--- src/rtl/kbd_pkg.sv ---
// rtl/kbd_pkg.sv - shared event layout, hotkey codes and focus encodings
package kbd_pkg;

  localparam int EV_W = 16;

  localparam int EV_BIT_ASCII = 15;
  localparam int EV_BIT_E0    = 14;
  localparam int EV_BIT_SHIFT = 13;
  localparam int EV_BIT_CTRL  = 12;
  localparam int EV_BIT_ALT   = 11;
  localparam int EV_CODE_MSB  = 7;
  localparam int EV_CODE_LSB  = 0;

  localparam logic [7:0] HOTKEY_F1 = 8'h05;
  localparam logic [7:0] HOTKEY_F2 = 8'h06;

  localparam logic FOCUS_TERM = 1'b0;
  localparam logic FOCUS_CPU  = 1'b1;

  typedef struct packed {
    logic       is_ascii;
    logic       is_e0;
    logic       shift;
    logic       ctrl;
    logic       alt;
    logic [2:0] rsvd;
    logic [7:0] code;
  } kbd_event_t;

  // ASCII wins over raw scan codes; an E0 code wins over the plain one.
  function automatic kbd_event_t pack_event(
    input logic       is_ascii,
    input logic [7:0] ascii,
    input logic [7:0] sc,
    input logic [7:0] sc_e0,
    input logic       shift,
    input logic       ctrl,
    input logic       alt
  );
    kbd_event_t ev;
    ev.is_ascii = is_ascii;
    ev.is_e0    = (sc_e0 != 8'h00);
    ev.shift    = shift;
    ev.ctrl     = ctrl;
    ev.alt      = alt;
    ev.rsvd     = 3'b000;
    if (is_ascii)
      ev.code = ascii;
    else if (sc_e0 != 8'h00)
      ev.code = sc_e0;
    else
      ev.code = sc;
    return ev;
  endfunction

endpackage

--- src/rtl/kbd_event_fifo.sv ---
// rtl/kbd_event_fifo.sv - circular event buffer with push/pop/flush
module kbd_event_fifo #(
  parameter  int DEPTH = 8,
  parameter  int WIDTH = 16,
  localparam int AW    = $clog2(DEPTH)
) (
  input  logic             clk,
  input  logic             clrn,
  input  logic             push,
  input  logic             pop,
  input  logic             flush,
  input  logic [WIDTH-1:0] wdata,
  output logic [WIDTH-1:0] rdata,
  output logic [AW:0]      count,
  output logic             full,
  output logic             empty
);

  logic [WIDTH-1:0] mem [DEPTH];
  logic [AW-1:0]    wr_ptr;
  logic [AW-1:0]    rd_ptr;
  logic             do_push;
  logic             do_pop;

  assign full    = (count == (AW+1)'(DEPTH));
  assign empty   = (count == '0);
  assign do_pop  = pop && !empty;
  assign do_push = push && (!full || do_pop);

  always_ff @(posedge clk) begin
    if (!clrn || flush) begin
      wr_ptr <= '0;
      rd_ptr <= '0;
      count  <= '0;
    end else begin
      if (do_push)
        wr_ptr <= wr_ptr + AW'(1);
      if (do_pop)
        rd_ptr <= rd_ptr + AW'(1);
      case ({do_push, do_pop})
        2'b10:   count <= count + (AW+1)'(1);
        2'b01:   count <= count - (AW+1)'(1);
        default: count <= count;
      endcase
    end
  end

  // Storage needs no reset: nothing is visible until count says so.
  always_ff @(posedge clk) begin
    if (clrn && !flush && do_push)
      mem[wr_ptr] <= wdata;
  end

  assign rdata = empty ? '0 : mem[rd_ptr];

endmodule

--- src/rtl/kbd_event_arbiter.sv ---
// rtl/kbd_event_arbiter.sv - keyboard event queue steered to terminal or CPU
module kbd_event_arbiter
  import kbd_pkg::*;
#(
  parameter  int DEPTH = 8,
  localparam int AW    = $clog2(DEPTH)
) (
  input  logic          clk,
  input  logic          clrn,
  input  logic          newKey,
  input  logic [7:0]    scanCode,
  input  logic [7:0]    scanCode_E0,
  input  logic [7:0]    ASCII,
  input  logic          isASCIIkey,
  input  logic          shift,
  input  logic          ctrl,
  input  logic          alt,
  output logic [15:0]   ev_data,
  output logic          ev_valid0,
  input  logic          ev_ready0,
  output logic          ev_valid1,
  input  logic          ev_ready1,
  output logic          focus,
  output logic [AW:0]   count,
  output logic          overflow,
  input  logic          clear_ovf
);

  kbd_event_t ev_word;
  logic       hot_f1;
  logic       hot_f2;
  logic       hotkey;
  logic       valid_focus;
  logic       ready_focus;
  logic       pop;
  logic       push;
  logic       drop;
  logic       fifo_full;
  logic       fifo_empty;

  assign ev_word = pack_event(isASCIIkey, ASCII, scanCode, scanCode_E0,
                              shift, ctrl, alt);

  assign hot_f1 = newKey && ctrl && alt && (scanCode == HOTKEY_F1);
  assign hot_f2 = newKey && ctrl && alt && (scanCode == HOTKEY_F2);
  assign hotkey = hot_f1 || hot_f2;

  // Only the focused consumer's ready can retire the head event.
  assign valid_focus = !fifo_empty;
  assign ready_focus = (focus == FOCUS_CPU) ? ev_ready1 : ev_ready0;
  assign pop         = valid_focus && ready_focus;

  assign push = newKey && !hotkey && (!fifo_full || pop);
  assign drop = newKey && !hotkey && fifo_full && !pop;

  kbd_event_fifo #(
    .DEPTH (DEPTH),
    .WIDTH (EV_W)
  ) u_fifo (
    .clk   (clk),
    .clrn  (clrn),
    .push  (push),
    .pop   (pop),
    .flush (hotkey),
    .wdata (ev_word),
    .rdata (ev_data),
    .count (count),
    .full  (fifo_full),
    .empty (fifo_empty)
  );

  always_ff @(posedge clk) begin
    if (!clrn)
      focus <= FOCUS_TERM;
    else if (hot_f1)
      focus <= FOCUS_TERM;
    else if (hot_f2)
      focus <= FOCUS_CPU;
  end

  // A drop in the same cycle as clear_ovf must leave the flag set.
  always_ff @(posedge clk) begin
    if (!clrn)
      overflow <= 1'b0;
    else if (drop)
      overflow <= 1'b1;
    else if (clear_ovf)
      overflow <= 1'b0;
  end

  assign ev_valid0 = valid_focus && (focus == FOCUS_TERM);
  assign ev_valid1 = valid_focus && (focus == FOCUS_CPU);

endmodule
--- config.mk ---
export PLATFORM = asap7
export DESIGN_NAME = kbd_event_arbiter
export DESIGN_NICKNAME = d
export VERILOG_FILES = /design/src/rtl/kbd_pkg.sv /design/src/rtl/kbd_event_fifo.sv /design/src/rtl/kbd_event_arbiter.sv
export SDC_FILE = /design/constraint.sdc
export NUM_CORES = 1
export LEC_CHECK = 0
export BUFFER_PORTS_ARGS = -buffer_cell BUFx2_ASAP7_75t_R
export CAP_MARGIN = 20
export CORE_ASPECT_RATIO = 0.75
export CORE_MARGIN = 1
export CORE_UTILIZATION = 34
export CORNER = TC
export DETAILED_ROUTE_END_ITERATION = 10
export PLACE_DENSITY = 0.62
export SLEW_MARGIN = 15
export SYNTH_ARGS = -nofsm -noshare
export SYNTH_HDL_FRONTEND = slang
export SYNTH_SLANG_ARGS = --single-unit
--- constraint.sdc ---
# times in ps, capacitances in fF
create_clock -name clk -period 460 [get_ports clk]
set_input_delay 92 -clock clk [delete_from_list [all_inputs] [get_ports clk]]
set_output_delay 92 -clock clk [all_outputs]
set_load 1 [all_outputs]
--- asap7_excerpts/config.mk ---
# Some lines of asap7/config.mk
# A value set with ?= is a default, which the design's own settings replace.
export DONT_USE_CELLS          = *x1p*_ASAP7* *xp*_ASAP7*
export DONT_USE_CELLS          += SDF* ICG*
export IO_PLACER_H             ?= M4
export IO_PLACER_V             ?= M5
export MIN_ROUTING_LAYER       ?= M2
export MIN_CLK_ROUTING_LAYER   ?= M4
export MAX_ROUTING_LAYER       ?= M7
--- asap7_excerpts/tech.lef ---
# Some lines of asap7/lef/asap7_tech_1x_201209.lef
LAYER M1
  TYPE ROUTING ;
  DIRECTION VERTICAL ;
  PITCH 0.036 ;
  WIDTH 0.018 ;
END M1
LAYER M2
  TYPE ROUTING ;
  DIRECTION HORIZONTAL ;
  WIDTH 0.018 ;
  PITCH 0.045 0.036 ;
END M2
LAYER M3
  TYPE ROUTING ;
  DIRECTION VERTICAL ;
  PITCH 0.036 ;
  WIDTH 0.018 ;
END M3
LAYER M4
  TYPE ROUTING ;
  DIRECTION HORIZONTAL ;
  PITCH 0.048 ;
  WIDTH 0.024 ;
END M4
LAYER M5
  TYPE ROUTING ;
  DIRECTION VERTICAL ;
  PITCH 0.048 ;
  WIDTH 0.024 ;
END M5
LAYER M6
  TYPE ROUTING ;
  DIRECTION HORIZONTAL ;
  PITCH 0.064 ;
  WIDTH 0.032 ;
END M6
LAYER M7
  TYPE ROUTING ;
  DIRECTION VERTICAL ;
  PITCH 0.064 ;
  WIDTH 0.032 ;
  TYPE ROUTING ;
  DIRECTION VERTICAL ;
END M7
# Some lines of asap7/lef/asap7sc7p5t_28_R_1x_220121a.lef
SITE asap7sc7p5t
  CLASS CORE ;
  SIZE 0.054 BY 0.270 ;
END asap7sc7p5t
--- asap7_excerpts/setRC.tcl ---
# Some lines of asap7/setRC.tcl
# Resistance in kohm and capacitance in fF, per um of wire. Final timing uses extracted values instead.
set_layer_rc -layer M2 -resistance 4.62311E-02 -capacitance 1.84542E-01
set_layer_rc -layer M3 -resistance 3.63251E-02 -capacitance 1.53955E-01
set_layer_rc -layer M4 -resistance 2.03083E-02 -capacitance 1.89434E-01
set_layer_rc -layer M5 -resistance 1.93005E-02 -capacitance 1.71593E-01
set_layer_rc -layer M6 -resistance 1.18619E-02 -capacitance 1.76146E-01
set_layer_rc -layer M7 -resistance 1.25311E-02 -capacitance 1.47030E-01
set_wire_rc -signal -resistance 3.23151E-02 -capacitance 1.73323E-01
set_wire_rc -clock -resistance 5.13971E-02 -capacitance 1.44549E-01
--- asap7_excerpts/cells.lib ---
/* Excerpt of the cell library that the flow read, with its values unchanged. It holds, for a
   selection of cell families, the type with the most total area after synthesis (run 1). It also
   covers part of the worst setup path after layout (run 1). Some of that path's arcs have their
   delay table, with only the index points near the path's slews and loads. Where several tables fit
   an arc's edges, the slowest sets its delay; tables that set no delay on this path are left out.
   Units and nominal conditions, the same in each file, are given once. Other cells, attributes and
   tables are omitted. */
/* asap7/lib/NLDM/asap7sc7p5t_AO_RVT_TT_nldm_211120.lib.gz */
library (asap7sc7p5t_AO_RVT_TT_nldm_211120) {
  delay_model : table_lookup;
  capacitive_load_unit (1,ff);
  leakage_power_unit : "1pW";
  time_unit : "1ps";
  voltage_unit : "1V";
  nom_temperature : 25;
  nom_voltage : 0.7;
  operating_conditions (PVT_0P7V_25C) {
    process : 1;
    temperature : 25;
    voltage : 0.7;
  }
  cell (AOI21x1_ASAP7_75t_R) {
    area : 0.11664;
    leakage_power () {
      value : 126.959;
    }
    pin (Y) {
      direction : output;
      function : "(!A1 * !B) + (!A2 * !B)";
      max_capacitance : 23.04;
    }
    pin (A1) {
      direction : input;
      capacitance : 1.11252;
    }
    pin (A2) {
      direction : input;
      capacitance : 0.963289;
    }
    pin (B) {
      direction : input;
      capacitance : 1.13437;
    }
  }
}
/* asap7/lib/NLDM/asap7sc7p5t_INVBUF_RVT_TT_nldm_220122.lib.gz */
library (asap7sc7p5t_INVBUF_RVT_TT_nldm_211120) {
  lu_table_template (delay_template_7x7_x1) {
    variable_1 : input_net_transition;
    variable_2 : total_output_net_capacitance;
  }
  cell (BUFx6f_ASAP7_75t_R) {
    area : 0.1458;
    pin (Y) {
      direction : output;
      function : "A";
      max_capacitance : 184.32;
      timing () {
        related_pin : "A";
        timing_sense : positive_unate;
        timing_type : combinational;
        cell_rise (delay_template_7x7_x1) {
          index_1 ("40, 80");
          index_2 ("23.04, 46.08");
          values ( \
            "39.4574, 54.9336", \
            "46.4557, 61.9693" \
          );
        }
      }
    }
    pin (A) {
      direction : input;
      capacitance : 1.20287;
    }
  }
}
/* asap7/lib/NLDM/asap7sc7p5t_OA_RVT_TT_nldm_211120.lib.gz */
library (asap7sc7p5t_OA_RVT_TT_nldm_211120) {
  lu_table_template (delay_template_7x7_x1) {
    variable_1 : input_net_transition;
    variable_2 : total_output_net_capacitance;
  }
  cell (OA211x2_ASAP7_75t_R) {
    area : 0.11664;
    leakage_power () {
      value : 158.446;
    }
    pin (Y) {
      direction : output;
      function : "(A1 * B * C) + (A2 * B * C)";
      max_capacitance : 92.16;
      timing () {
        related_pin : "C";
        timing_sense : positive_unate;
        timing_type : combinational;
        when : "(A1 * A2 * B)";
        cell_fall (delay_template_7x7_x1) {
          index_1 ("10, 20, 40");
          index_2 ("1.44, 2.88");
          values ( \
            "38.6479, 42.7264", \
            "42.104, 46.1781", \
            "49.774, 53.8421" \
          );
        }
      }
    }
    pin (A1) {
      direction : input;
      capacitance : 0.488092;
    }
    pin (A2) {
      direction : input;
      capacitance : 0.516908;
    }
    pin (B) {
      direction : input;
      capacitance : 0.393812;
    }
    pin (C) {
      direction : input;
      capacitance : 0.404454;
    }
  }
}
/* asap7/lib/NLDM/asap7sc7p5t_SEQ_RVT_TT_nldm_220123.lib */
library (asap7sc7p5t_SEQ_RVT_TT_nldm_220123) {
  cell (DFFHQNx1_ASAP7_75t_R) {
    area : 0.2916;
    leakage_power () {
      value : 229.737;
    }
    pin (QN) {
      direction : output;
      function : "IQN";
      max_capacitance : 46.08;
    }
    pin (CLK) {
      direction : input;
      capacitance : 0.474736;
    }
    pin (D) {
      direction : input;
      capacitance : 0.558822;
    }
    ff (IQN,IQNN) {
      clocked_on : "CLK";
      next_state : "!D";
    }
  }
}
/* asap7/lib/NLDM/asap7sc7p5t_SIMPLE_RVT_TT_nldm_211120.lib.gz */
library (asap7sc7p5t_SIMPLE_RVT_TT_nldm_211120) {
  lu_table_template (delay_template_7x7_x1) {
    variable_1 : input_net_transition;
    variable_2 : total_output_net_capacitance;
  }
  cell (AND3x1_ASAP7_75t_R) {
    area : 0.08748;
    pin (Y) {
      direction : output;
      function : "(A * B * C)";
      max_capacitance : 46.08;
      timing () {
        related_pin : "C";
        timing_sense : positive_unate;
        timing_type : combinational;
        cell_fall (delay_template_7x7_x1) {
          index_1 ("10, 20");
          index_2 ("1.44, 2.88");
          values ( \
            "19.7513, 24.6789", \
            "23.1757, 28.1149" \
          );
        }
      }
    }
    pin (A) {
      direction : input;
      capacitance : 0.589755;
    }
    pin (B) {
      direction : input;
      capacitance : 0.553015;
    }
    pin (C) {
      direction : input;
      capacitance : 0.55229;
    }
  }
  cell (AND4x1_ASAP7_75t_R) {
    area : 0.10206;
    leakage_power () {
      value : 92.1278;
    }
    pin (Y) {
      direction : output;
      function : "(A * B * C * D)";
      max_capacitance : 46.08;
    }
    pin (A) {
      direction : input;
      capacitance : 0.59462;
    }
    pin (B) {
      direction : input;
      capacitance : 0.552521;
    }
    pin (C) {
      direction : input;
      capacitance : 0.549304;
    }
    pin (D) {
      direction : input;
      capacitance : 0.567779;
    }
  }
  cell (NAND2x1_ASAP7_75t_R) {
    area : 0.08748;
    leakage_power () {
      value : 91.2355;
    }
    pin (Y) {
      direction : output;
      function : "(!A) + (!B)";
      max_capacitance : 46.08;
      timing () {
        related_pin : "B";
        timing_sense : negative_unate;
        timing_type : combinational;
        cell_fall (delay_template_7x7_x1) {
          index_1 ("20, 40, 80, 160");
          index_2 ("0.72, 1.44");
          values ( \
            "10.2158, 13.1088", \
            "12.9037, 16.8992", \
            "15.9811, 21.3879", \
            "19.2702, 26.6206" \
          );
        }
      }
    }
    pin (A) {
      direction : input;
      capacitance : 0.990183;
    }
    pin (B) {
      direction : input;
      capacitance : 0.990331;
    }
  }
  cell (OR3x1_ASAP7_75t_R) {
    area : 0.08748;
    pin (Y) {
      direction : output;
      function : "(A) + (B) + (C)";
      max_capacitance : 46.08;
      timing () {
        related_pin : "C";
        timing_sense : positive_unate;
        timing_type : combinational;
        cell_fall (delay_template_7x7_x1) {
          index_1 ("10, 20, 40");
          index_2 ("0.72, 1.44, 2.88");
          values ( \
            "29.074, 32.6708, 38.621", \
            "31.1625, 34.7543, 40.6799", \
            "34.8504, 38.4776, 44.4442" \
          );
        }
      }
    }
    pin (A) {
      direction : input;
      capacitance : 0.591509;
    }
    pin (B) {
      direction : input;
      capacitance : 0.553062;
    }
    pin (C) {
      direction : input;
      capacitance : 0.553348;
    }
  }
}
== Word-level counts from Yosys, hierarchy flattened ==
Memory sizes are Yosys's and may differ from the RTL's. A register that Yosys moved wholly into a read port is not among the register bits.
Index checks and enable logic that the tools add are counted.
Widths: inputs -> output; s select.

* Reduce and logical (&&, ||, !) cells: 29
* Mux-type cells: 11
* Add/sub/neg operators: 4
* Bitwise logic cells: 2
* Equal/unequal tests: 5

{| class="wikitable"
|+ Operator list
! operator !! count
|-
| $eq 8x3->1 const B || 2
|-
| $mux 16 || 1
|-
| $mux 8 || 2
|-
| $logic_and 1x1->1 || 15
|-
| $pmux 4 s2 || 1
|-
| $reduce_bool 8->1 || 1
|-
| $add 3x1->3 const B || 2
|-
| $mux 3 || 2
|-
| $logic_not 1->1 || 5
|-
| $mux 1 || 5
|-
| $add 4x1->4 const B || 1
|-
| $eq 4x4->1 const B || 1
|-
| $logic_not 4->1 || 1
|-
| $logic_or 1x1->1 || 4
|-
| $reduce_bool 2->1 || 2
|-
| $sub 4x1->4 const B || 1
|-
| $eq 2x1->1 const B || 1
|-
| $eq 2x2->1 const B || 1
|-
| $not 1->1 || 2
|-
| $reduce_or 2->1 || 1
|}

* Memories: 1
* Flip-flop bits (word level): 12
* Input bits: 34
* Logic and storage cells: 57
* Bits in writable memories: 104

{| class="wikitable"
|+ Memories
! name !! words !! bits a word !! rd ports !! clocked after Yosys merged registers in !! wr ports !! line !! text
|-
| u_fifo.mem || 8 || 13 || 1 || 1 || 1 || kbd_event_fifo.sv:19 || <nowiki>logic [WIDTH-1:0] mem [DEPTH];</nowiki>
|}

== Longest topological paths before layout ==
Gate-level depths: netlist (run 1).

* Depth in word-level cells: 11
* Gate-level depth with buffers: 9
* Depth with buffers taken out: 8

== Modules after synthesis ==
A second synthesis (run 1) with hierarchy kept.

* Cell total of the unflattened synthesis: 819
* Area, all modules: 102.483 µm²

{| class="wikitable"
|+ Modules (own cells, without submodules)
! module !! area each (µm²) !! instances !! cells an instance
|-
| kbd_event_fifo || 96.709 || 1 || 756
|-
| kbd_event_arbiter || 5.774 || 1 || 63
|}

== Worst setup path after synthesis (run 1) ==
Ideal clock, no wire load.

* Path kind: input to register
* Start point: input port scanCode[7]
* End point: register u_fifo.count[2]
* Arrival: 340.5 ps
* Cell stages on the path: 8
* Path slack: 100.1 ps
* Library setup time: 19.4 ps
* Buffers on the path: 0
* Cells stage by stage: OR4x1 -> OR5x1 -> AO221x1 -> INVx1 -> FAx1 -> AOI21x1 -> AO22x1 -> AO21x1

* Cells in the longest elaborated chain, start to end: 9

{| class="wikitable"
|+ RTL lines
! element !! line !! text
|-
| start, declared || kbd_event_arbiter.sv:11 || <nowiki>input logic [7:0] scanCode,</nowiki>
|-
| $eq 8x3->1, on equally long branches || kbd_event_arbiter.sv:44, kbd_event_arbiter.sv:45 ||
|-
| $logic_and 1x1->1, on equally long branches || kbd_event_arbiter.sv:44, kbd_event_arbiter.sv:45 ||
|-
| $logic_or 1x1->1 (*) || kbd_event_arbiter.sv:46 || <nowiki>assign hotkey = hot_f1 || hot_f2;</nowiki>
|-
| $logic_not 1->1 || kbd_event_arbiter.sv:53 || <nowiki>assign push = newKey && !hotkey && (!fifo_full || pop);</nowiki>
|-
| $logic_and 1x1->1 (2 in a row) || kbd_event_arbiter.sv:53 ||
|-
| $logic_and 1x1->1 || kbd_event_fifo.sv:28 || <nowiki>assign do_push = push && (!full || do_pop);</nowiki>
|-
| $eq 2x1->1 / $eq 2x2->1 (equally long branches) || kbd_event_fifo.sv:40 || <nowiki>case ({do_push, do_pop})</nowiki>
|-
| $pmux 4 s2 / $reduce_bool 2->1 (equally long branches) || - ||
|-
| end signal, assigned || kbd_event_fifo.sv:41 || <nowiki>2'b10: count <= count + (AW+1)'(1);</nowiki>
|-
| end signal, assigned || kbd_event_fifo.sv:42 || <nowiki>2'b01: count <= count - (AW+1)'(1);</nowiki>
|-
| end signal, assigned || kbd_event_fifo.sv:43 || <nowiki>default: count <= count;</nowiki>
|-
| end, declared || kbd_event_fifo.sv:14 || <nowiki>output logic [AW:0] count,</nowiki>
|}

Every way passes the cells marked *; elsewhere a longest branch is shown, timed or not.
A chain may end at the register's enable or synchronous reset.

== Use of the excerpt's cells after synthesis (run 1) ==
{| class="wikitable"
|+ Instances and area
! cell !! count !! area of all instances (µm²)
|-
| DFFHQNx1 || 119 || 34.700
|-
| AND4x1 || 77 || 7.859
|-
| AOI21x1 || 55 || 6.415
|-
| OA211x2 || 54 || 6.299
|-
| NAND2x1 || 58 || 5.074
|-
| OR3x1 || 34 || 2.974
|-
| AND3x1 || 33 || 2.887
|-
| BUFx6f || 6 || 0.875
|-
| types not in the excerpt (26) || 325 || 26.404
|-
| total || 761 || 93.487
|}

== Slew, load and delay along the final worst setup path (run 1) ==
With extracted wires. A load is pins plus wire; the timer also models wire resistance, so a delay can differ from the table's value at that load.

* Path kind: register to output
* Launch clock arrival: 82.1 ps

{| class="wikitable"
|+ Arc by arc
! cell !! timing arc !! edge in and out !! wire delay to the input (ps) !! slew at the input (ps) !! load capacitance (fF) !! cell delay (ps) !! output arrival (ps)
|-
| DFFHQNx3 || CLK->QN || rise->rise || 0.0 || 13.7 || 15.05 || 91.5 || 173.6
|-
| BUFx6f || A->Y || rise->rise || 1.9 || 68.0 || 31.11 || 45.6 || 221.0
|-
| NAND2x1 || B->Y || rise->fall || 6.7 || 59.4 || 0.57 || 13.4 || 241.1
|-
| OA211x2 || C->Y || fall->fall || 0.0 || 16.2 || 0.62 || 38.5 || 279.7
|-
| OR3x1 || C->Y || fall->fall || 0.0 || 13.7 || 0.69 || 29.7 || 309.4
|-
| AND3x1 || C->Y || fall->fall || 0.1 || 13.6 || 1.46 || 20.9 || 330.4
|-
| BUFx2 || A->Y || fall->fall || 0.3 || 15.8 || 1.12 || 21.6 || 352.3
|}

* Arrival: 352.4 ps
* Required time: 368.0 ps
* Path slack: 15.6 ps

==> load_flow_metrics.sql, run 1 <==
INSERT INTO impl_metrics (metric_group, metric, value, unit) VALUES
('global_route', 'grt_pass1_vias', '6131', ''),
('power', 'total_leakage_power', '93.3', 'nW'),
('detailed_routing', 'via_per_inst', '7.93', ''),
('detailed_routing', 'dr.pass1.iters', '3', ''),
('global_route', 'grt_pass1_wl', '3370', 'um'),
('finish', 'diodes', '0', ''),
('global_route', 'grt.overflow.total', '0', ''),
('floorplanning', 'rows', '52', ''),
('timing', 'finalHoldViolCount', '0', ''),
('clock_network', 'worstSkewPairLatency', '83', 'ps'),
('job', 'max-cap-violations', '0', ''),
('global_route', 'gr-usage-all-layers', '7.73', '%'),
('clock_network', 'cts_inserted_buffers', '17', ''),
('synthesis', 'synth_sequential_area_ratio', '37.1', '%'),
('outcome', 'outcome', 'complete, no violations', ''),
('timing', 'grt_setup_unrepaired', 'no', ''),
('placed_design', 'placer_congestion', '0.560', ''),
('detailed_routing', 'wl_per_cell', '2.47', 'um'),
('synthesis', 'ys_warn_count', '1', ''),
('synthesis', 'netlist_instances', '761', ''),
('detailed_routing', 'detail_route.iter0.violations', '196', ''),
('clock_network', 'cts-htree-levels', '4', ''),
('floorplanning', 'core_ar', '268', 'um2'),
('clock_network', 'ctsLongestPathBuffers', '2', ''),
('detailed_routing', 'route.final.wire_length', '2220', 'um'),
('floorplanning', 'top_level_ports', '58', ''),
('timing', 'post-route-min-period', '444', 'ps'),
('synthesis', 'netlist_area', '93.5', 'um2'),
('setup_path', 'timing.critical_path.to_type', 'output port', ''),
('placed_design', 'dp_slack', '62.1', 'ps'),
('timing', 'clock.fmax', '2250', 'MHz'),
('clock_network', 'post_cts_hold_buffer_count', '0', ''),
('synthesis', 'syn_area_per_cell', '0.123', 'um2'),
('timing', 'timing.final.crit_share', '96.6', '%'),
('finish', 'area_growth', '10.6', '%'),
('detailed_routing', 'antenna_left', '0', ''),
('timing', 'tns', '0', 'ps'),
('finish', 'finish.net_count', '816', ''),
('finish', 'layout_cell_share_with_drive_strength_beyond_1', '24.6', '%'),
('global_route', 'largest_net_degree_at_the_start_of_global_routing', '80', ''),
('synthesis', 'post_synth_main_area_contributors', 'DFFHQNx1, AND4x1, AOI21x1', ''),
('floorplanning', 'design.die.area', '346', 'um2'),
('placed_design', 'buffer_ports.inserted', '54', ''),
('clock_network', 'clock_sink_count', '119', ''),
('worst_hold_path', 'holdCritPathClass', 'in -> reg', ''),
('synthesis', 'synth.distinct_cells', '34', ''),
('timing', 'final.hold.worst_slack', '37.7', 'ps'),
('clock_network', 'clk_pin_slew', '15', 'ps'),
('timing', 'timing.final.ws_setup', '15.6', 'ps'),
('timing', 'timing.final.setup_violations', '0', ''),
('synthesis', 'ys_ff_latch', '119', ''),
('setup_path', 'timing.critical_path.required', '368', 'ps'),
('setup_path', 'cp-start-kind', 'flip-flop', ''),
('setup_path', 'ff2ff_path_depth', '6', ''),
('detailed_routing', 'route.vias.total', '7123', ''),
('power', 'max-vdd-ir-drop', '3210', 'uV'),
('power', 'total_power', '0.00119', 'W'),
('timing', 'maxSlewHeadroom', '47.4', '%'),
('clock_network', 'ctsRootBufferMaster', 'BUFx4', ''),
('floorplanning', 'floorplan.initialDensity', '34.8', '%'),
('setup_path', 'worst_path_arrival', '352', 'ps'),
('setup_path', 'worstPathMaxFanout', '35', ''),
('setup_path', 'worst-setup-path-type', 'reg -> out', ''),
('placed_design', 'dp.final_hpwl', '1520', 'um'),
('timing', 'final_max_slew_viol_count', '0', ''),
('clock_network', 'tritoncts', 'built', ''),
('timing', 'max_slew.worst_pin.slew', '168', 'ps'),
('worst_hold_path', 'worst_hold_path.num_cells', '3', ''),
('synthesis', 'synth.largest_area_cell', 'DFFHQNx1', ''),
('synthesis', 'postSynth.topFlopCell', 'DFFHQNx1', ''),
('synthesis', 'synth-async-reset-ratio', '0', '%'),
('synthesis', 'synth_top_cell_area_share', '37.1', '%'),
('floorplanning', 'chipHeight', '16.4', 'um'),
('timing', 'final.setup_skew', '5.06', 'ps'),
('detailed_routing', 'drc_errors', '0', ''),
('floorplanning', 'die_w', '21.1', 'um'),
('power', 'power_density', '11500', 'nW/um2');
## sequential cells by signal, indices dropped and copies added (netlist names), named ones only
| name | flops |
|---|---|
| overflow | 1 |
| focus | 1 |
| u_fifo.rd_ptr | 3 |
| u_fifo.mem | 104 |
| u_fifo.wr_ptr | 3 |
| u_fifo.count | 4 |
## cell type report
cell class | count | area (um2)
clock buffers | 28 | 6.07
clock inverters | 4 | 0.569
fillers | 1283 | 165
inverters | 100 | 4.40
multi-input cells | 467 | 48.5
flip-flops and latches | 119 | 34.7
well taps | 104 | 3.03
tie cells | 3 | 0.131
repair buffers | 73 | 5.98
## synth_stat cells, types with 2 or more instances
cell / instances
DFFHQNx1: 119
INVx1: 99
AND4x1: 77
BUFx2: 65
NAND2x1: 58
AOI21x1: 55
OA211x2: 54
OR4x1: 37
OR3x1: 34
AND3x1: 33
AO21x1: 28
OAI21x1: 17
OA21x2: 16
NOR2x1: 11
AO22x1: 9
AND2x2: 8
OR5x1: 7
BUFx6f: 6
AO21x2: 4
AOI221x1: 3
BUFx3: 3
NAND3x1: 3
AND5x1: 2
AO221x1: 2
XOR2x2: 2
## final timing paths
check | start | end | slack [ps]
hold / removal | clear_ovf | overflow | 38
setup / recovery | flip-flop | ev_data[15] | 16
setup reg to reg | focus | u_fifo.mem[1][10] | 93
hold reg to reg | u_fifo.mem[5][5] | u_fifo.mem[5][5] | 51
## worst max-delay path: stages (launching register included)
cell and delay [ps]:
DFFHQNx3 91, BUFx6f 46, NAND2x1 13, OA211x2 38
OR3x1 30, AND3x1 21, BUFx2 22
## cells in the final DEF (no fill, tap or decap), drive strengths merged
cell type and instances:
AO22 9, TIELO 3, OA21 16, OR5 7, AND5 2, AND2 8, XNOR2 1, DFFHQN 119
AOI211 1, AND3 33, OR4 37, FA 1, AOI21 55, AOI221 3, NAND2 58, OAI21 17
XOR2 2, BUF 101, OA31 1, AO32 1, NOR2 11, INV 103, AND4 77, AO221 2
CKINVDC 1, OR3 34, OA211 54, OR2 1, NOR3 1, NAND3 3, AO21 32
## metrics by stage
step	utilization, %	instance area, um2	std cells
floorplan	-	93.6	763
global placement	36.0	96.6	865
detailed placement	36.0	96.6	865
CTS	38.5	103	897
global route	38.5	103	898
finish	38.5	103	898
## what timing repair did
| item | 4_1_cts | 5_1_grt |
|---|---|---|
| resized for setup | 0 | 1 |
| setup buffers | 0 | 1 |
| setup endpoints to repair | 0 | 13 |
## per-layer routing
metal	routed length [um]	track usage [%]
M2	1010	20.2
M3	982	13.7
M4	184	2.04
M5	40	1.83
M6	0	0
M7	0	0
## logic make-up after synthesis
| kind of cell | Yosys count | synth area share (%) |
|---|---|---|
| xor+xnor | 3 | 0.515 |
| simple gates | 272 | 27.8 |
| compound gates | 191 | 23.3 |
| other cells | 1 | 0.0468 |
| flops | 119 | 37.1 |
| buf+inv | 174 | 11.0 |
| fa+ha+maj | 1 | 0.218 |
## report_power, final
group          switching [W]  total, W  internal [W]  leakage, nW
registers          0.0000405  0.000436      0.000396         26.3
clock network       0.000137  0.000416      0.000279         9.55
logic               0.000177  0.000340      0.000163         57.5
(Power assumes the default switching activity.)
==> inputs of run 2 (changes only) <==
CTS_CLUSTER_SIZE = 30   (was unset)
MAX_ROUTING_LAYER = M5   (was unset)
clock period = 430 ps   (was 460 ps; I/O delays follow)
==> run 2 against run 1 <==
Against the previous run:
- flip-flop and latch count stayed put
- global-route usage is 2.5 points higher
- combinational power is 16% higher
- die area stayed put
==> load_flow_metrics.sql, run 2 (synthesis gave the netlist of run 1 again) <==
INSERT INTO impl_metrics (metric_group, metric, value, unit) VALUES
('finish', 'regMostFlops', 'u_fifo.mem', ''),
('floorplanning', 'floorplan.initialDensity', '34.8', '%'),
('power', 'total_leakage_power', '94.8', 'nW'),
('global_route', 'grt.overflow.total', '0', ''),
('setup_path', 'cp-start-kind', 'flip-flop', ''),
('clock_network', 'cts_inserted_buffers', '17', ''),
('timing', 'timing.final.setup_violations', '0', ''),
('detailed_routing', 'dr.pass1.iters', '4', ''),
('finish', 'area_growth', '11.5', '%'),
('clock_network', 'cts-htree-levels', '4', ''),
('global_route', 'grt_pass1_wl', '3420', 'um'),
('clock_network', 'ctsRootBufferMaster', 'BUFx4', ''),
('placed_design', 'buffer_ports.inserted', '54', ''),
('detailed_routing', 'wl_per_cell', '2.53', 'um'),
('clock_network', 'clk_pin_slew', '17', 'ps'),
('placed_design', 'placed_cells', '868', ''),
('finish', 'diodes', '0', ''),
('floorplanning', 'top_level_ports', '58', ''),
('detailed_routing', 'antenna_left', '0', ''),
('power', 'max-vdd-ir-drop', '3030', 'uV'),
('setup_path', 'timing.critical_path.required', '344', 'ps'),
('setup_path', 'worstPathMaxFanout', '15', ''),
('global_route', 'gr-usage-all-layers', '10.2', '%'),
('timing', 'max_slew.worst_pin.slew', '155', 'ps'),
('floorplanning', 'die_w', '21.1', 'um'),
('placed_design', 'dp.final_hpwl', '1520', 'um'),
('global_route', 'largest_net_degree_at_the_start_of_global_routing', '78', ''),
('detailed_routing', 'via_per_inst', '8.02', ''),
('finish', 'stdcell_count', '905', ''),
('finish', 'fillerInstances', '1271', ''),
('worst_hold_path', 'timing.hold.worst.start', 'clear_ovf', ''),
('finish', 'finish.net_count', '823', ''),
('floorplanning', 'chipHeight', '16.4', 'um'),
('global_route', 'grt_pass1_vias', '6282', ''),
('timing', 'final_max_slew_viol_count', '0', ''),
('floorplanning', 'rows', '52', ''),
('clock_network', 'tritoncts', 'built', ''),
('finish', 'most_common_cell_after_layout_fill_and_taps_aside', 'DFFHQNx1', ''),
('placed_design', 'placer_congestion', '0.609', ''),
('timing', 'final.setup_skew', '6.42', 'ps'),
('timing', 'final.hold.worst_slack', '28.8', 'ps'),
('finish', 'largestRegisters', 'u_fifo.mem: 104 flops, u_fifo.count: 4 flops', ''),
('clock_network', 'ctsLongestPathBuffers', '2', ''),
('outcome', 'outcome', 'complete, no violations', ''),
('detailed_routing', 'detail_route.iter0.violations', '214', ''),
('finish', 'layout_cell_share_with_drive_strength_beyond_1', '25.3', '%'),
('detailed_routing', 'route.final.wire_length', '2290', 'um'),
('timing', 'post-route-min-period', '423', 'ps'),
('floorplanning', 'design.die.area', '346', 'um2'),
('timing', 'maxSlewHeadroom', '51.7', '%'),
('job', 'max-cap-violations', '0', ''),
('setup_path', 'timing.critical_path.to_type', 'output port', ''),
('detailed_routing', 'drc_errors', '0', ''),
('floorplanning', 'core_ar', '268', 'um2'),
('setup_path', 'r2r-start', 'u_fifo.count[2]', ''),
('timing', 'clock.fmax', '2360', 'MHz'),
('finish', 'largest_register_ffs', '104', ''),
('timing', 'finalHoldViolCount', '0', ''),
('timing', 'timing.final.crit_share', '98.5', '%'),
('clock_network', 'worstSkewPairLatency', '86', 'ps'),
('worst_hold_path', 'holdCritPathClass', 'in -> reg', ''),
('setup_path', 'worst_path_arrival', '337', 'ps'),
('power', 'power_density', '11900', 'nW/um2'),
('detailed_routing', 'route.vias.total', '7261', ''),
('setup_path', 'worst-setup-path-type', 'reg -> out', ''),
('finish', 'final_cell_mix', 'DFFHQNx1, INVx1, AND4x1', ''),
('clock_network', 'clock_sink_count', '119', '');
run 2: changes by cell type in the layout (fill, tap and decap cells not counted), sizes merged:
cell / previous run / this run
CKINVDC: 1 / 3
INV: 103 / 111
BUF: 101 / 98
run 2: through the flow:
step                      setup TNS [ps]  area [um2]  worst slack [ps]  util, %  power (W)
after detailed placement               0        96.8              34.2     36.1   0.000836
after global routing               -1.55         104            -0.617     38.9    0.00127
after CTS                              0         103              1.37     38.5    0.00122
final                                  0         104              6.51     38.9    0.00124
after floorplan                        0        93.6              76.1        -   0.000760
after global placement                 0        96.8              38.9     36.1   0.000836
run 2: where the power goes:
group	total (W)	internal (W)	switching (W)
combinational	0.000393	0.000193	0.000200
sequential	0.000462	0.000423	0.0000393
clock	0.000382	0.000208	0.000174
run 2: worst paths after layout:
kind	to	slack, ps	cells after the start
setup reg to reg	u_fifo.mem[3][4]	76	7
setup / recovery	ev_data[15]	7	7
hold reg to reg	u_fifo.mem[5][0]	51	1
hold / removal	overflow	29	3
run 2: timing repair:
| item | in CTS | in global routing |
|---|---|---|
| setup endpoints to repair | 13 | 12 |
| resized for setup | 7 | 9 |
| hold buffers | 0 | 0 |
| setup buffers | 2 | 1 |
| cloned | 0 | 2 |
run 2: metal layers:
metal	GRT usage, %	wire length [um]
M2	20.5	1000
M3	14.2	1030
M4	2.29	230
M5	1.39	35
M6	-	0
M7	-	0
run 2: worst max-delay path: stages (launching register included):
cell	delay, ps
DFFHQNx3	67
BUFx12f	25
BUFx16f	24
NAND2x1	10
OA211x2	37
OR3x1	34
AND3x1	24
BUFx2	23
run 2: final cells by class:
| class | count | area [um2] | area share (%) |
|---|---|---|---|
| Clock inverter | 14 | 2.20 | 2.11 |
| Inverter | 100 | 4.40 | 4.22 |
| Tie cell | 3 | 0.131 | 0.126 |
| Clock buffer | 18 | 3.81 | 3.65 |
| Sequential cell | 119 | 34.7 | 33.3 |
| Tap cell | 104 | 3.03 | 2.91 |
| Timing Repair Buffer | 80 | 7.44 | 7.13 |
| Multi-Input combinational cell | 467 | 48.5 | 46.5 |
==> inputs of run 3 (changes only) <==
--- a/config.mk
+++ b/config.mk
@@ -11,3 +11,3 @@
 export CORE_MARGIN = 1
-export CORE_UTILIZATION = 34
+export CORE_UTILIZATION = 33
 export CORNER = TC
@@ -16,3 +16,4 @@
 export MAX_ROUTING_LAYER = M5
-export PLACE_DENSITY = 0.62
+export PLACE_DENSITY = 0.61
+export RECOVER_POWER = 25
 export SLEW_MARGIN = 15
--- a/constraint.sdc
+++ b/constraint.sdc
@@ -4,2 +4,2 @@
 set_output_delay 86 -clock clk [all_outputs]
-set_load 1 [all_outputs]
+set_load 10 [all_outputs]
==> run 3 against run 2 <==
Against the previous run:
- die area rose by 2.7%
- core utilization fell by 0.76 points
- setup slack got worse by 5.3 ps
- sequential share of layout area fell by 0.44 points
- combinational power rose by 45%
- power rose by 16%
- register-to-register slack got worse by 8 ps
- non-clock buffer count rose by 5
- largest power group is now combinational cells
- hold slack improved by 3.0 ps
==> load_flow_metrics.sql, run 3 (synthesis gave the netlist of run 1 again) <==
INSERT INTO impl_metrics (metric_group, metric, value, unit) VALUES
('placed_design', 'dp_slack', '29.0', 'ps'),
('timing', 'maxSlewHeadroom', '56.9', '%'),
('power', 'power_density', '13600', 'nW/um2'),
('timing', 'grt_setup_unrepaired', 'yes', ''),
('clock_network', 'ctsLongestPathBuffers', '2', ''),
('setup_path', 'cp_num_buf_inv', '3', ''),
('timing', 'finalHoldViolCount', '0', ''),
('finish', 'regMostFlops', 'u_fifo.mem', ''),
('global_route', 'grt.overflow.total', '0', ''),
('finish', 'final_cell_mix', 'DFFHQNx1, INVx1, AND4x1', ''),
('job', 'max-cap-violations', '0', ''),
('finish', 'largestRegisters', 'u_fifo.mem: 104 flops, u_fifo.count: 4 flops', ''),
('finish', 'postLayoutCoreUtil', '38.1', '%'),
('clock_network', 'tritoncts', 'built', ''),
('detailed_routing', 'detail_route.iter0.violations', '219', ''),
('timing', 'timing.final.setup_violations', '0', ''),
('detailed_routing', 'route.final.wire_length', '2320', 'um'),
('detailed_routing', 'route.vias.total', '7122', ''),
('floorplanning', 'die_w', '21.4', 'um'),
('placed_design', 'place_area', '97.1', 'um2'),
('setup_path', 'cp_slowest_stage_delay', '80', 'ps'),
('finish', 'finish.net_count', '828', ''),
('clock_network', 'clock_sink_count', '119', ''),
('detailed_routing', 'route.layer.m2.wl', '991', 'um'),
('detailed_routing', 'dr_wl_m4', '197', 'um'),
('clock_network', 'clk_pin_slew', '14', 'ps'),
('setup_path', 'slowest_stage', 'DFFHQNx3', ''),
('placed_design', 'placed_cells', '873', ''),
('setup_path', 'timing.critical_path.cells', 'BUFx12f > BUFx4f > OA211x2 > OR3x1 > AND3x2 > BUFx6f', ''),
('floorplanning', 'top_level_ports', '58', ''),
('detailed_routing', 'dr.pass1.iters', '4', ''),
('power', 'max-vdd-ir-drop', '3460', 'uV'),
('timing', 'clock.fmax', '2330', 'MHz'),
('finish', 'stdcell_count', '912', ''),
('setup_path', 'worst-setup-path-type', 'reg -> out', ''),
('timing', 'post-route-min-period', '429', 'ps'),
('clock_network', 'cts_inserted_buffers', '17', ''),
('setup_path', 'timing.critical_path.to_type', 'output port', ''),
('timing', 'final.setup_skew', '4.63', 'ps'),
('placed_design', 'placer_congestion', '0.599', ''),
('timing', 'tns', '0', 'ps'),
('finish', 'diodes', '0', ''),
('global_route', 'gr-usage-all-layers', '10.0', '%'),
('power', 'total_leakage_power', '98.6', 'nW'),
('floorplanning', 'design.die.area', '355', 'um2'),
('setup_path', 'worstPathMaxFanout', '8', ''),
('detailed_routing', 'wl_per_cell', '2.54', 'um'),
('finish', 'most_common_cell_after_layout_fill_and_taps_aside', 'DFFHQNx1', ''),
('placed_design', 'buffer_ports.inserted', '54', ''),
('floorplanning', 'chipHeight', '16.6', 'um'),
('setup_path', 'timing.critical_path.required', '344', 'ps'),
('timing', 'timing.final.crit_share', '99.7', '%'),
('setup_path', 'cp-start-kind', 'flip-flop', ''),
('global_route', 'grt_pass1_wl', '3440', 'um'),
('timing', 'max_slew.worst_pin.slew', '138', 'ps'),
('detailed_routing', 'm3_routed_wl', '1100', 'um'),
('timing', 'timing.final.ws_setup', '1.18', 'ps'),
('floorplanning', 'core_ar', '277', 'um2'),
('detailed_routing', 'drc_errors', '0', ''),
('detailed_routing', 'via_per_inst', '7.81', ''),
('setup_path', 'worst_path_arrival', '343', 'ps'),
('placed_design', 'dp.final_hpwl', '1540', 'um'),
('setup_path', 'cp_top_family', 'buffers and inverters', ''),
('finish', 'largest_register_ffs', '104', ''),
('global_route', 'largest_net_degree_at_the_start_of_global_routing', '70', ''),
('clock_network', 'cts-htree-levels', '4', ''),
('finish', 'postLayoutCellArea', '106', 'um2'),
('timing', 'final_max_slew_viol_count', '0', ''),
('worst_hold_path', 'holdCritPathClass', 'in -> reg', ''),
('clock_network', 'ctsRootBufferMaster', 'BUFx4', ''),
('clock_network', 'worstSkewPairLatency', '83', 'ps'),
('finish', 'layout_cell_share_with_drive_strength_beyond_1', '26.3', '%'),
('outcome', 'outcome', 'complete, no violations', ''),
('finish', 'area_growth', '13.0', '%'),
('floorplanning', 'floorplan.initialDensity', '33.7', '%'),
('detailed_routing', 'top_layer', 'M5', ''),
('floorplanning', 'rows', '53', ''),
('detailed_routing', 'antenna_left', '0', ''),
('global_route', 'grt_pass1_vias', '6255', '');
run 3: through the flow:
step	hold WS (ps)	total power (W)
2_1_floorplan	50.2	0.000878
3_3_place_gp	51.3	0.000963
3_5_place_dp	51.5	0.000961
4_1_cts	29.8	0.00140
5_1_grt	27.7	0.00147
6_report	31.9	0.00143
run 3: worst min-delay path: stages:
cell	delay [ps]
BUFx2	13
NOR2x1	7
OA21x2	22
run 3: path summary, 6_finish.rpt:
path	from	to	cells past startpoint	slack, ps
setup reg to reg	u_fifo.count[2]	u_fifo.mem[3][6]	7	67
setup / recovery	flip-flop	ev_data[15]	6	1
hold / removal	clear_ovf	overflow	3	32
hold reg to reg	u_fifo.mem[7][4]	u_fifo.mem[7][4]	1	52
run 3: cell type report:
| cell class | count | area [um2] |
|---|---|---|
| Clock buffer | 25 | 5.16 |
| Fill cell | 1314 | 172 |
| Tap cell | 106 | 3.09 |
| Sequential cell | 119 | 34.7 |
| Tie cell | 3 | 0.131 |
| Multi-Input combinational cell | 467 | 48.6 |
| Timing Repair Buffer | 85 | 8.97 |
| Clock inverter | 7 | 0.583 |
| Inverter | 100 | 4.40 |
run 3: power breakdown:
part,switching (W),leakage [nW],internal [W]
registers,0.0000402,26.3,0.000423
clock network,0.000146,8.39,0.000256
logic,0.000325,63.9,0.000243
total,0.000511,98.6,0.000922
run 3: routing by layer:
metal	vias to the layer above	track usage, %
M4	46	2.29
M7	-	-
M3	382	14.7
M1	2772	-
M5	0	1.62
M6	0	-
M2	3922	19.0
run 3: repair_timing:
action                     4_1_cts  5_1_grt
setup endpoints to repair       13       15
cloned                           1        4
setup buffers                    2        1
gates resized for setup         35       29
hold buffers                     0        0
pin swaps                        0        4
